<file path="config.mk">
export PLATFORM = ihp-sg13g2
export DESIGN_NAME = hazard_unit_sb
export DESIGN_NICKNAME = d
export VERILOG_FILES = /design/src/rtl/hazard_unit_sb.sv
export SDC_FILE = /design/constraint.sdc
export NUM_CORES = 1
export LEC_CHECK = 0
export BUFFER_PORTS_ARGS = -buffer_cell sg13g2_buf_4
export CAP_MARGIN = 15
export CORE_ASPECT_RATIO = 1.5
export CORE_MARGIN = 25
export CORE_UTILIZATION = 45
export CTS_BUF_LIST = sg13g2_buf_2 sg13g2_buf_4 sg13g2_buf_8
export DETAILED_ROUTE_END_ITERATION = 8
export GPL_ROUTABILITY_DRIVEN = 1
export PLACE_DENSITY_LB_ADDON = 0.2
export SLEW_MARGIN = 0
export SYNTH_ARGS = -nofsm -noshare
export SYNTH_HDL_FRONTEND = slang
export SYNTH_SLANG_ARGS = --single-unit
</file>
<file path="constraint.sdc">
create_clock -name clk -period 1 [get_ports clk]
set_input_delay 0.1 -clock clk [delete_from_list [all_inputs] [get_ports clk]]
set_output_delay 0.1 -clock clk [all_outputs]
set_load 0.03 [all_outputs]
</file>
<file path="src/rtl/hazard_unit_sb.sv">
// hazard_unit_sb: 5-stage pipeline hazard unit with M/W forwarding, multi-bubble load-use
// stalls and a register scoreboard for one outstanding out-of-order MDU op.
module hazard_unit_sb #(
    parameter int NREG        = 32,
    parameter int AW          = 5,
    parameter int LOAD_LAT    = 1,
    parameter int BYPASS_DONE = 0
) (
    input  logic            clk,
    input  logic            rst_n,
    input  logic [AW-1:0]   raddr1D,
    input  logic [AW-1:0]   raddr2D,
    input  logic            rs1_useD,
    input  logic            rs2_useD,
    input  logic [AW-1:0]   waddrD,
    input  logic            reg_wrD,
    input  logic            mdu_opD,
    input  logic [AW-1:0]   raddr1E,
    input  logic [AW-1:0]   raddr2E,
    input  logic [AW-1:0]   waddrE,
    input  logic            memrdE,
    input  logic            mdu_startE,
    input  logic            reg_wrM,
    input  logic            reg_wrW,
    input  logic [AW-1:0]   waddrM,
    input  logic [AW-1:0]   waddrW,
    input  logic            mdu_done,
    input  logic [AW-1:0]   mdu_waddr,
    input  logic            br_taken,
    output logic            StallF,
    output logic            StallD,
    output logic            FlushD,
    output logic            FlushE,
    output logic [1:0]      For_A,
    output logic [1:0]      For_B,
    output logic            mdu_busy,
    output logic [NREG-1:0] sb_pending
);
    logic [2:0]      r_lcnt;
    logic            r_busy;
    logic [NREG-1:0] r_pend;
    logic [NREG-1:0] w_set;
    logic [NREG-1:0] w_clr;
    logic [NREG-1:0] w_pend;
    logic            w_lu_det;
    logic            w_lu_stall;
    logic            w_raw;
    logic            w_waw;
    logic            w_struct;
    logic            w_stall;

    // x0 is never tracked, so a set aimed at it is dropped and bit 0 stays clear.
    assign w_set = (mdu_startE && waddrE != '0) ? NREG'(1) << waddrE : '0;
    assign w_clr = mdu_done ? NREG'(1) << mdu_waddr : '0;
    assign w_pend = (BYPASS_DONE != 0) ? (r_pend & ~w_clr) : r_pend;

    assign w_lu_det = memrdE &&
        ((rs1_useD && raddr1D != '0 && raddr1D == waddrE) ||
         (rs2_useD && raddr2D != '0 && raddr2D == waddrE));
    assign w_lu_stall = w_lu_det || r_lcnt != 3'd0;

    assign w_raw = (rs1_useD && raddr1D != '0 && w_pend[raddr1D]) ||
                   (rs2_useD && raddr2D != '0 && w_pend[raddr2D]);
    assign w_waw = reg_wrD && waddrD != '0 && w_pend[waddrD];
    assign w_struct = mdu_opD && (r_busy || mdu_startE);
    assign w_stall = w_lu_stall || w_raw || w_waw || w_struct;

    // A taken branch squashes the D instruction, so there is nothing worth holding.
    assign StallF = w_stall && !br_taken;
    assign StallD = w_stall && !br_taken;
    assign FlushD = br_taken;
    assign FlushE = br_taken || w_stall;

    assign For_A = (raddr1E != '0 && raddr1E == waddrM && reg_wrM) ? 2'b10 :
                   (raddr1E != '0 && raddr1E == waddrW && reg_wrW) ? 2'b01 : 2'b00;
    assign For_B = (raddr2E != '0 && raddr2E == waddrM && reg_wrM) ? 2'b10 :
                   (raddr2E != '0 && raddr2E == waddrW && reg_wrW) ? 2'b01 : 2'b00;

    assign mdu_busy   = r_busy;
    assign sb_pending = r_pend;

    always_ff @(posedge clk or negedge rst_n) begin
        if (!rst_n) begin
            r_lcnt <= 3'd0;
            r_busy <= 1'b0;
            r_pend <= '0;
        end else begin
            r_lcnt <= br_taken ? 3'd0 :
                      (r_lcnt != 3'd0) ? r_lcnt - 3'd1 :
                      w_lu_det ? 3'(LOAD_LAT - 1) : 3'd0;
            r_busy <= mdu_startE ? 1'b1 : mdu_done ? 1'b0 : r_busy;
            r_pend <= (r_pend & ~w_clr) | w_set;
        end
    end
endmodule

</file>
==> out/results.ini, run 1 <==
[critical_path]
critPathMaxStageDelay_ns = 0.22
worstPathMaxFanout = 4
r2r.worst_path.cells = 3
worstSetupEndpointType = output pin
reg2reg_setup_slack_ns = 0.36
critPathBufInv = 2
critical_path.top_delay_family = compound AO/OA/AOI/OAI gates
cp-start-kind = flip-flop
cp_data_arrival_time_ns = 1.39
r2r-start = sb_pending[7]$_DFF_PN0_
regToRegEndpoint = sb_pending[7]$_DFF_PN0_
timing_worst_setup_path_type = reg -> out
cell_mode_on_critical_path = sg13g2_a22oi_1
timing.critical_path.cells = buf_2 -> mux4_1 -> a22oi_1 -> a22oi_1 -> a221oi_1 -> nand3b_1 -> buf_4
timing.critical_path.slowest_stage_cell = sg13g2_a221oi_1
cp.required_ns = 0.90

[synth]
synth_nets = 386
synth_largest_type_area_fraction_pct = 32.85
synth_seq_area_share_pct = 32.85
synth_warnings = 1
synthTopCellsByArea = sg13g2_dfrbpq_1 (33%), sg13g2_mux4_1 (13%), sg13g2_o21ai_1 (11%)
netlist.top_cell.by_area = sg13g2_dfrbpq_1
synth_area_um2 = 5369
synth.distinct_cells = 32
ys_seq_elements = 36
postSynthAreaPerCell_um2 = 16.32
syn_inst = 329

[floorplan]
ioPinCount = 98
coreArea_um2 = 11680
placementRows = 35
well_tap_count = 0
die_area_um2 = 25580
chipWidth_um = 139.2
floorplan.initialDensity_pct = 45.95
die_height_um = 183.8

[global_route]
grt_start_max_net_pins = 9
antenna_found_initial = 0
number_of_global_route_vias_before_repair = 3294
globalRouteOverflowTotal = 0
grtUsageTotal_pct = 8.647
first_pass_grt_wire_length_um = 24340

[power]
ir_drop_mv = 7.811
power.share.switching_pct = 29.30
seq_power_share_pct = 47.9
power_frac_clock_pct = 14.1
total_switching_power_mw = 1.556
p_total_mw = 5.311
power_density_nw_per_um2 = 692.2
power.share.combinational_pct = 38.0
internal-power_mw = 3.755
leakagePower_nw = 304.7

[sta]
worst_slew_pin_slew_ns = 0.2829
setup-tns-final_ns = -1.414
worst_case_headroom_to_the_max_slew_limit_pct = 88.72
final-hold-violation-count = 0
report.final.setup_viol = 3
fmax_mhz = 671.6
grt_setup_unrepaired = true
number_of_max_fanout_violations_in_the_final_report = 0
final-max-slew-violation-count = 0
layout_min_cycle_time_ns = 1.489
final_critical_path_setup_slack_ns = -0.4890
final.period_utilization_pct = 148.9
final_setup_skew_ns = 0.00005598

[place]
routability_driven_placement_congestion_ratio = 0.5734
port_buffers = 97
post_dp_cell_area_um2 = 7417
place.detailed.hpwl_um = 14060

[finish]
antennaDiodeCount = 0
layout.cells.most_common = sg13g2_buf_4
nFillCells = 622
final_area_um2 = 7673
area_growth_syn_to_layout_pct = 42.92
layout_common_cells = sg13g2_buf_4 (108), sg13g2_buf_1 (100), sg13g2_o21ai_1 (65)
utilization_pct = 65.67
post_route_cells_drive_above_1_share_pct = 29.59
final_net_count = 586

[clock_network]
cts.clk_slew.worst_paths_ns = 0.04
cts_made_buffers = 9
cts_buffer_depth = 2
cts_tree = built
clk_root_buffer_cell = sg13g2_buf_4
cts-htree-levels = 3
clk_latency_ns = 0.22
cts.sink_count = 36

[drt]
post_drt_via_cell_ratio = 6.217
post_drt_wl_per_cell_um = 30.44
detail_route.drc_violations = 0
vias = 3320
detailedRoute.firstPassIterationCount = 4
overall_routed_net_length_um = 16260
drtIter0Drc = 290
antenna_left = 0

[run]
drv_cap = 0

[min_path]
worst_hold_path.endpoint = mdu_busy$_DFFE_PN0P_
worst_hold_startpoint = mdu_startE
hold_depth = 2
hold_path.class = in -> reg

[status]
failed_checks = setup timing
outcome = finished with violations

[routing by layer]
layer	vias up	wire, um	global-route usage, %
Metal2	1533	9202	25.07
Metal5	-	0	0
Metal3	132	6046	10.73
Metal1	1655	-	-
Metal4	0	1006	0.6272
[power groups by stage]
stage | Combinational [mW] | Sequential, mW | Clock (mW)
after global placement | 1.97 | 2.54 | 0
after floorplan | 0.701 | 2.81 | 0
after global routing | 2.16 | 2.58 | 0.820
after CTS | 2.01 | 2.54 | 0.758
after detailed placement | 1.99 | 2.56 | 0
final | 2.02 | 2.55 | 0.748
[cell type report]
cell class	count	area (um2)	share of cell area (%)
sequential	36	1800	23.46
clock inverter	4	21.77	0.2838
multi-input combinational	257	3251	42.37
clock buffer	12	157.9	2.057
timing repair buffer	215	2388	31.12
inverter	10	54.43	0.7094
[synthesized netlist by cell type, drive strengths merged]
| library cell | n |
|---|---|
| o21ai | 65 |
| dfrbpq | 36 |
| buf | 26 |
| nand2 | 24 |
| xnor2 | 20 |
| mux4 | 18 |
| nand2b | 17 |
| mux2 | 12 |
| nor2 | 12 |
| nand4 | 11 |
| inv | 10 |
| nand3 | 10 |
| nor2b | 10 |
| xor2 | 10 |
| a22oi | 8 |
| nor3 | 8 |
| a21oi | 6 |
| nor4 | 6 |
| nand3b | 5 |
| and2 | 4 |
| a221oi | 3 |
| or2 | 3 |
| a21o | 2 |
| and4 | 2 |
| and3 | 1 |
[through the flow]
step / hold slack [ns] / worst slack (ns) / instances
after floorplan: 0.1527 / -0.2312 / 329
after global placement: 0.2518 / -0.2966 / 515
after detailed placement: 0.2528 / -0.3187 / 515
after CTS: 0.009143 / -0.4868 / 531
after global routing: 0.02897 / -0.6042 / 534
final: 0.05787 / -0.4890 / 534
[flip-flops by register name, summed over array words and instances, names as in the netlist]
name and flops:
mdu_busy 1, r_lcnt 3, sb_pending 32
[worst max path at each step]
stage | cells after the start | to | from | slack, ns
3_3_place_gp | 8 | FlushE | raddr1D[0] | -0.30
4_1_cts | 8 | StallD | sb_pending[31]$_DFF_PN0_ | -0.49
5_1_grt | 8 | StallD | sb_pending[29]$_DFF_PN0_ | -0.60
2_1_floorplan | 7 | StallF | sb_pending[29]$_DFF_PN0_ | -0.23
6_report | 7 | FlushE | sb_pending[25]$_DFF_PN0_ | -0.49
3_5_place_dp | 9 | FlushE | raddr1D[0] | -0.32
[repair_timing]
| item | CTS | global route |
|---|---|---|
| gates resized for setup | 5 | 2 |
| endpoints found under the hold margin | 0 | 1 |
| setup buffers | 0 | 2 |
| hold buffers | 0 | 1 |
| pin swaps | 3 | 3 |
| endpoints found under the setup margin | 4 | 5 |
[cell families after synthesis]
group           after synthesis  share of synthesized area [%]
mux                          30                          16.86
xor+xnor                     30                          8.111
simple gates                113                          19.33
compound gates               84                          15.00
flops                        36                          32.85
buf+inv                      36                          7.841
Note: power is estimated with default switching activity, not from simulation.
==> run 2, diff against run 1 <==
--- a/config.mk
+++ b/config.mk
@@ -9,7 +9,7 @@
 export CAP_MARGIN = 15
 export CORE_ASPECT_RATIO = 1.5
 export CORE_MARGIN = 25
-export CORE_UTILIZATION = 45
+export CORE_UTILIZATION = 36
 export CTS_BUF_LIST = sg13g2_buf_2 sg13g2_buf_4 sg13g2_buf_8
 export DETAILED_ROUTE_END_ITERATION = 8
 export GPL_ROUTABILITY_DRIVEN = 1
==> out/results.ini, run 2 (same netlist as run 1, synthesis figures left out) <==
[finish]
layout_common_cells = sg13g2_buf_4 (100), sg13g2_buf_1 (94), sg13g2_o21ai_1 (65)
area_growth_syn_to_layout_pct = 42.89
largest_register_ffs = 32
utilization_pct = 52.63
layout.cells.most_common = sg13g2_buf_4
final_net_count = 577
antennaDiodeCount = 0
post_route_cells_drive_above_1_share_pct = 29.33

[drt]
drtIter0Drc = 236
antenna_left = 0
overall_routed_net_length_um = 16610
vias = 3217
post_drt_wl_per_cell_um = 31.63
post_drt_via_cell_ratio = 6.128
detail_route.drc_violations = 0
detailedRoute.firstPassIterationCount = 4

[sta]
final.period_utilization_pct = 151.1
number_of_max_fanout_violations_in_the_final_report = 0
final_critical_path_setup_slack_ns = -0.5108
worst_slew_pin_slew_ns = 0.2163
final.hold.worst_slack_ns = 0.08861
setup-tns-final_ns = -1.521
final_setup_skew_ns = 0.00002996
grt_setup_unrepaired = true
worst_case_headroom_to_the_max_slew_limit_pct = 91.37
fmax_mhz = 661.9
final-max-slew-violation-count = 0
final-hold-violation-count = 0
layout_min_cycle_time_ns = 1.511
report.final.setup_viol = 3

[clock_network]
cts-htree-levels = 3
cts.clk_slew.worst_paths_ns = 0.03
clk_latency_ns = 0.17
holdBufCountCts = 0
cts.sink_count = 36
cts_buffer_depth = 2
cts_tree = built
clk_root_buffer_cell = sg13g2_buf_8
cts_made_buffers = 9

[critical_path]
crit_start = sb_pending[31]$_DFF_PN0_
timing.critical_path.cells = buf_2 -> mux4_1 -> nand3_1 -> and4_1 -> a22oi_1 -> a221oi_1 -> a21oi_2 -> buf_4
cp-start-kind = flip-flop
r2r-start = sb_pending[18]$_DFF_PN0_
timing.critical_path.slowest_stage_cell = sg13g2_a221oi_1
timing_worst_setup_path_type = reg -> out
critical_path.top_delay_family = compound AO/OA/AOI/OAI gates
critPathMaxStageDelay_ns = 0.23
critPathBufInv = 2
cp.required_ns = 0.90
worstSetupEndpointType = output pin
cp_data_arrival_time_ns = 1.41
worstPathMaxFanout = 4

[global_route]
grt_start_max_net_pins = 9
antenna_found_initial = 0
grtUsageTotal_pct = 7.629
first_pass_grt_wire_length_um = 23950
number_of_global_route_vias_before_repair = 3187
globalRouteOverflowTotal = 0

[power]
seq_power_share_pct = 44.8
ir_drop_mv = 9.946
power.share.switching_pct = 28.43
power_density_nw_per_um2 = 737.0
power.share.combinational_pct = 35.2
internal-power_mw = 4.046
leakagePower_nw = 486.1
power_frac_clock_pct = 20.1
total_switching_power_mw = 1.607

[floorplan]
coreArea_um2 = 14580
ioPinCount = 98
floorplan.initialDensity_pct = 36.83
die_area_um2 = 29880
well_tap_count = 0
die_height_um = 199.6
chipWidth_um = 149.7
placementRows = 39

[place]
port_buffers = 97
place.detailed.hpwl_um = 14450
routability_driven_placement_congestion_ratio = 0.5513

[status]
outcome = finished with violations
failed_checks = setup timing

[min_path]
hold_path.class = in -> reg
worst_hold_startpoint = br_taken

[run]
drv_cap = 0

-- run 2: changes by cell type in the layout (fill, tap and decap cells not counted) --
cell / change
sg13g2_buf_4: -8
sg13g2_buf_1: -6
sg13g2_buf_8: +6
sg13g2_dfrbpq_1: +2
sg13g2_dfrbpq_2: -2
sg13g2_buf_16: +1
sg13g2_buf_2: -1
sg13g2_dlygate4sd3_1: -1
-- run 2: timing repair --
action | CTS | global route
setup buffers | 1 | 0
resized for setup | 2 | 3
endpoints found under the setup margin | 3 | 5
-- run 2: per-stage QoR --
step | instances | worst slack [ns] | cell area (um2) | total power, mW
6_report | 525 | -0.5108 | 7671 | 5.654
5_1_grt | 525 | -0.5771 | 7671 | 5.897
4_1_cts | 525 | -0.5106 | 7653 | 5.675
3_5_place_dp | 508 | -0.3260 | 7374 | 4.523
3_3_place_gp | 508 | -0.3283 | 7374 | 4.497
2_1_floorplan | 329 | -0.2312 | 5498 | 3.509
-- run 2: routing by layer --
layer	GRT usage, %	wire length (um)
Metal2	22.21	9641
Metal3	9.555	6233
Metal4	0.2322	730
Metal5	0	0
-- run 2: final cells by class --
type / count / area, um2
clock buffer: 12 / 239.5
clock inverter: 4 / 21.77
fill: 855 / 6906
inverter: 10 / 54.43
multi-input combinational: 257 / 3251
sequential: 36 / 1796
timing repair buffer: 206 / 2308
-- run 2: power by group through the flow --
stage,clock [mW],combinational (mW),sequential (mW)
2_1_floorplan,0,0.701,2.81
3_3_place_gp,0,1.96,2.54
3_5_place_dp,0,1.97,2.55
4_1_cts,1.15,2.00,2.53
5_1_grt,1.21,2.13,2.56
6_report,1.14,1.99,2.53
-- run 2: worst register-to-register path, stage delays in order, from the launching register on --
cell,delay (ns)
sg13g2_dfrbpq_1,0.19
sg13g2_buf_1,0.13
sg13g2_buf_1,0.11
sg13g2_o21ai_1,0.05
sg13g2_o21ai_1,0.04
-- run 2: worst paths after layout --
path | end | slack [ns] | cells after the start
hold / removal | r_lcnt[1]$_DFF_PN0_ | 0.09 | 2
min in group asynchronous | sb_pending[11]$_DFF_PN0_ | 0.28 | 2
hold reg to reg | r_lcnt[0]$_DFF_PN0_ | 0.29 | 1
setup reg to reg | sb_pending[18]$_DFF_PN0_ | 0.34 | 4
max in group asynchronous | sb_pending[3]$_DFF_PN0_ | 0.58 | 2
setup / recovery | StallF | -0.51 | 8
==> run 3, diff against run 2 <==
--- a/config.mk
+++ b/config.mk
@@ -11,6 +11,7 @@
 export CORE_MARGIN = 25
 export CORE_UTILIZATION = 36
 export CTS_BUF_LIST = sg13g2_buf_2 sg13g2_buf_4 sg13g2_buf_8
+export CTS_CLUSTER_DIAMETER = 150
 export DETAILED_ROUTE_END_ITERATION = 8
 export GPL_ROUTABILITY_DRIVEN = 1
 export PLACE_DENSITY_LB_ADDON = 0.2
==> constraint.sdc (replaced) <==
create_clock -name clk -period 1 [get_ports clk]
set_input_delay 0.2 -clock clk [delete_from_list [all_inputs] [get_ports clk]]
set_output_delay 0.2 -clock clk [all_outputs]
set_load 0.03 [all_outputs]
==> out/results.ini, run 3 (same netlist as run 1, synthesis figures left out) <==
[critical_path]
worstSetupEndpointType = output pin
cp.required_ns = 0.80
cp-start-kind = primary input
worstPathMaxFanout = 8
crit_start = raddr2D[0]
timing_worst_setup_path_type = in -> out
r2r.worst_path.cells = 4
r2r-start = sb_pending[15]$_DFF_PN0_
cp_data_arrival_time_ns = 1.29

[finish]
layout_common_cells = sg13g2_buf_1 (113), sg13g2_buf_4 (86), sg13g2_o21ai_1 (65)
utilization_pct = 56.51
layout.cells.most_common = sg13g2_buf_1
final_net_count = 605
area_growth_syn_to_layout_pct = 53.43
post_route_cells_drive_above_1_share_pct = 29.64
antennaDiodeCount = 0
largest_register_ffs = 32

[sta]
worst_slew_pin_slew_ns = 0.2182
final-hold-violation-count = 0
number_of_max_fanout_violations_in_the_final_report = 0
final.period_utilization_pct = 148.7
report.final.setup_viol = 7
grt_setup_unrepaired = true
worst_case_headroom_to_the_max_slew_limit_pct = 91.30
final_setup_skew_ns = 0.0006862
final-max-slew-violation-count = 0
final_critical_path_setup_slack_ns = -0.4872
fmax_mhz = 672.4
layout_min_cycle_time_ns = 1.487

[drt]
detailedRoute.firstPassIterationCount = 4
length_of_routed_wiring_on_metal2_um = 9516
antenna_left = 0
routed.top_layer = Metal4
post_drt_wl_per_cell_um = 31.36
wl_metal3_um = 6288
detail_route.drc_violations = 0
detailroute.wirelength.metal4_um = 1442
vias = 3336
overall_routed_net_length_um = 17250
post_drt_via_cell_ratio = 6.065
drtIter0Drc = 261

[floorplan]
chipWidth_um = 149.7
die_height_um = 199.6
placementRows = 39
well_tap_count = 0
die_area_um2 = 29880
ioPinCount = 98
coreArea_um2 = 14580
floorplan.initialDensity_pct = 36.83

[power]
ir_drop_mv = 7.234
power_density_nw_per_um2 = 695.8
leakagePower_nw = 464.6
p_total_mw = 5.731

[clock_network]
cts.clk_slew.worst_paths_ns = 0.03
holdBufCountCts = 0
cts_made_buffers = 9
cts_buffer_depth = 2
cts.sink_count = 36
clk_latency_ns = 0.17
cts_tree = built
cts-htree-levels = 3
clk_root_buffer_cell = sg13g2_buf_8

[status]
failed_checks = setup timing
outcome = finished with violations

[run]
drv_cap = 0

[global_route]
number_of_global_route_vias_before_repair = 3307
globalRouteOverflowTotal = 0
grtUsageTotal_pct = 7.945
first_pass_grt_wire_length_um = 24980
grt_start_max_net_pins = 9
antenna_found_initial = 0

[min_path]
worst_hold_startpoint = br_taken
hold_depth = 2
hold_path.class = in -> reg

[place]
routability_driven_placement_congestion_ratio = 0.5760
place.detailed.hpwl_um = 14770
port_buffers = 97

==> run 3: cell types whose count changed in the layout (fill, tap and decap cells not counted), sizes merged <==
cell,change
buf,+25
==> run 3: metal layers <==
layer,global-route usage (%),up-vias
Metal1,-,1689
Metal2,22.72,1509
Metal3,9.783,138
Metal4,0.8669,0
Metal5,0,-
==> run 3: cell type report <==
class,instances,area (um2)
Clock buffer,9,212.3
Clock inverter,4,21.77
Fill cell,818,6340
Inverter,10,54.43
Multi-Input combinational cell,257,3262
Sequential cell,36,1800
Timing Repair Buffer,234,2887
==> run 3: path summary, 6_finish.rpt <==
path | to | slack (ns)
max in group asynchronous | sb_pending[3]$_DFF_PN0_ | 0.49
max | StallF | -0.49
min reg2reg | r_lcnt[0]$_DFF_PN0_ | 0.30
min | r_lcnt[1]$_DFF_PN0_ | 0.18
max reg2reg | sb_pending[15]$_DFF_PN0_ | 0.36
min in group asynchronous | sb_pending[27]$_DFF_PN0_ | 0.43
==> run 3: stage by stage <==
stage	TNS (ns)	cells	instance area [um2]	hold WS (ns)	setup slack, ns
after floorplan	-1.269	329	5472	0.2527	-0.4196
after global placement	-2.188	533	7579	0.2708	-0.4832
after detailed placement	-2.341	533	7579	0.2948	-0.4949
after CTS	-1.969	550	8196	0.1754	-0.5220
after global routing	-2.363	550	8237	0.1786	-0.5717
final	-1.935	550	8237	0.1817	-0.4872
==> run 3: worst max-delay path, stage by stage <==
cell	delay (ns)
sg13g2_buf_4	0.12
sg13g2_buf_8	0.10
sg13g2_mux2_1	0.16
sg13g2_o21ai_1	0.09
sg13g2_a22oi_1	0.09
sg13g2_a21o_1	0.13
sg13g2_a22oi_1	0.16
sg13g2_a21oi_2	0.14
sg13g2_buf_8	0.11
==> run 3: repair_timing <==
item	4_1_cts	5_1_grt
setup buffers	4	0
pin swaps	13	9
setup endpoints to repair	7	7
gates resized for setup	39	8
==> run 3: where the power goes <==
part	internal (mW)	switching (mW)
sequential	2.36	0.248
combinational	1.09	0.985
clock	0.671	0.382
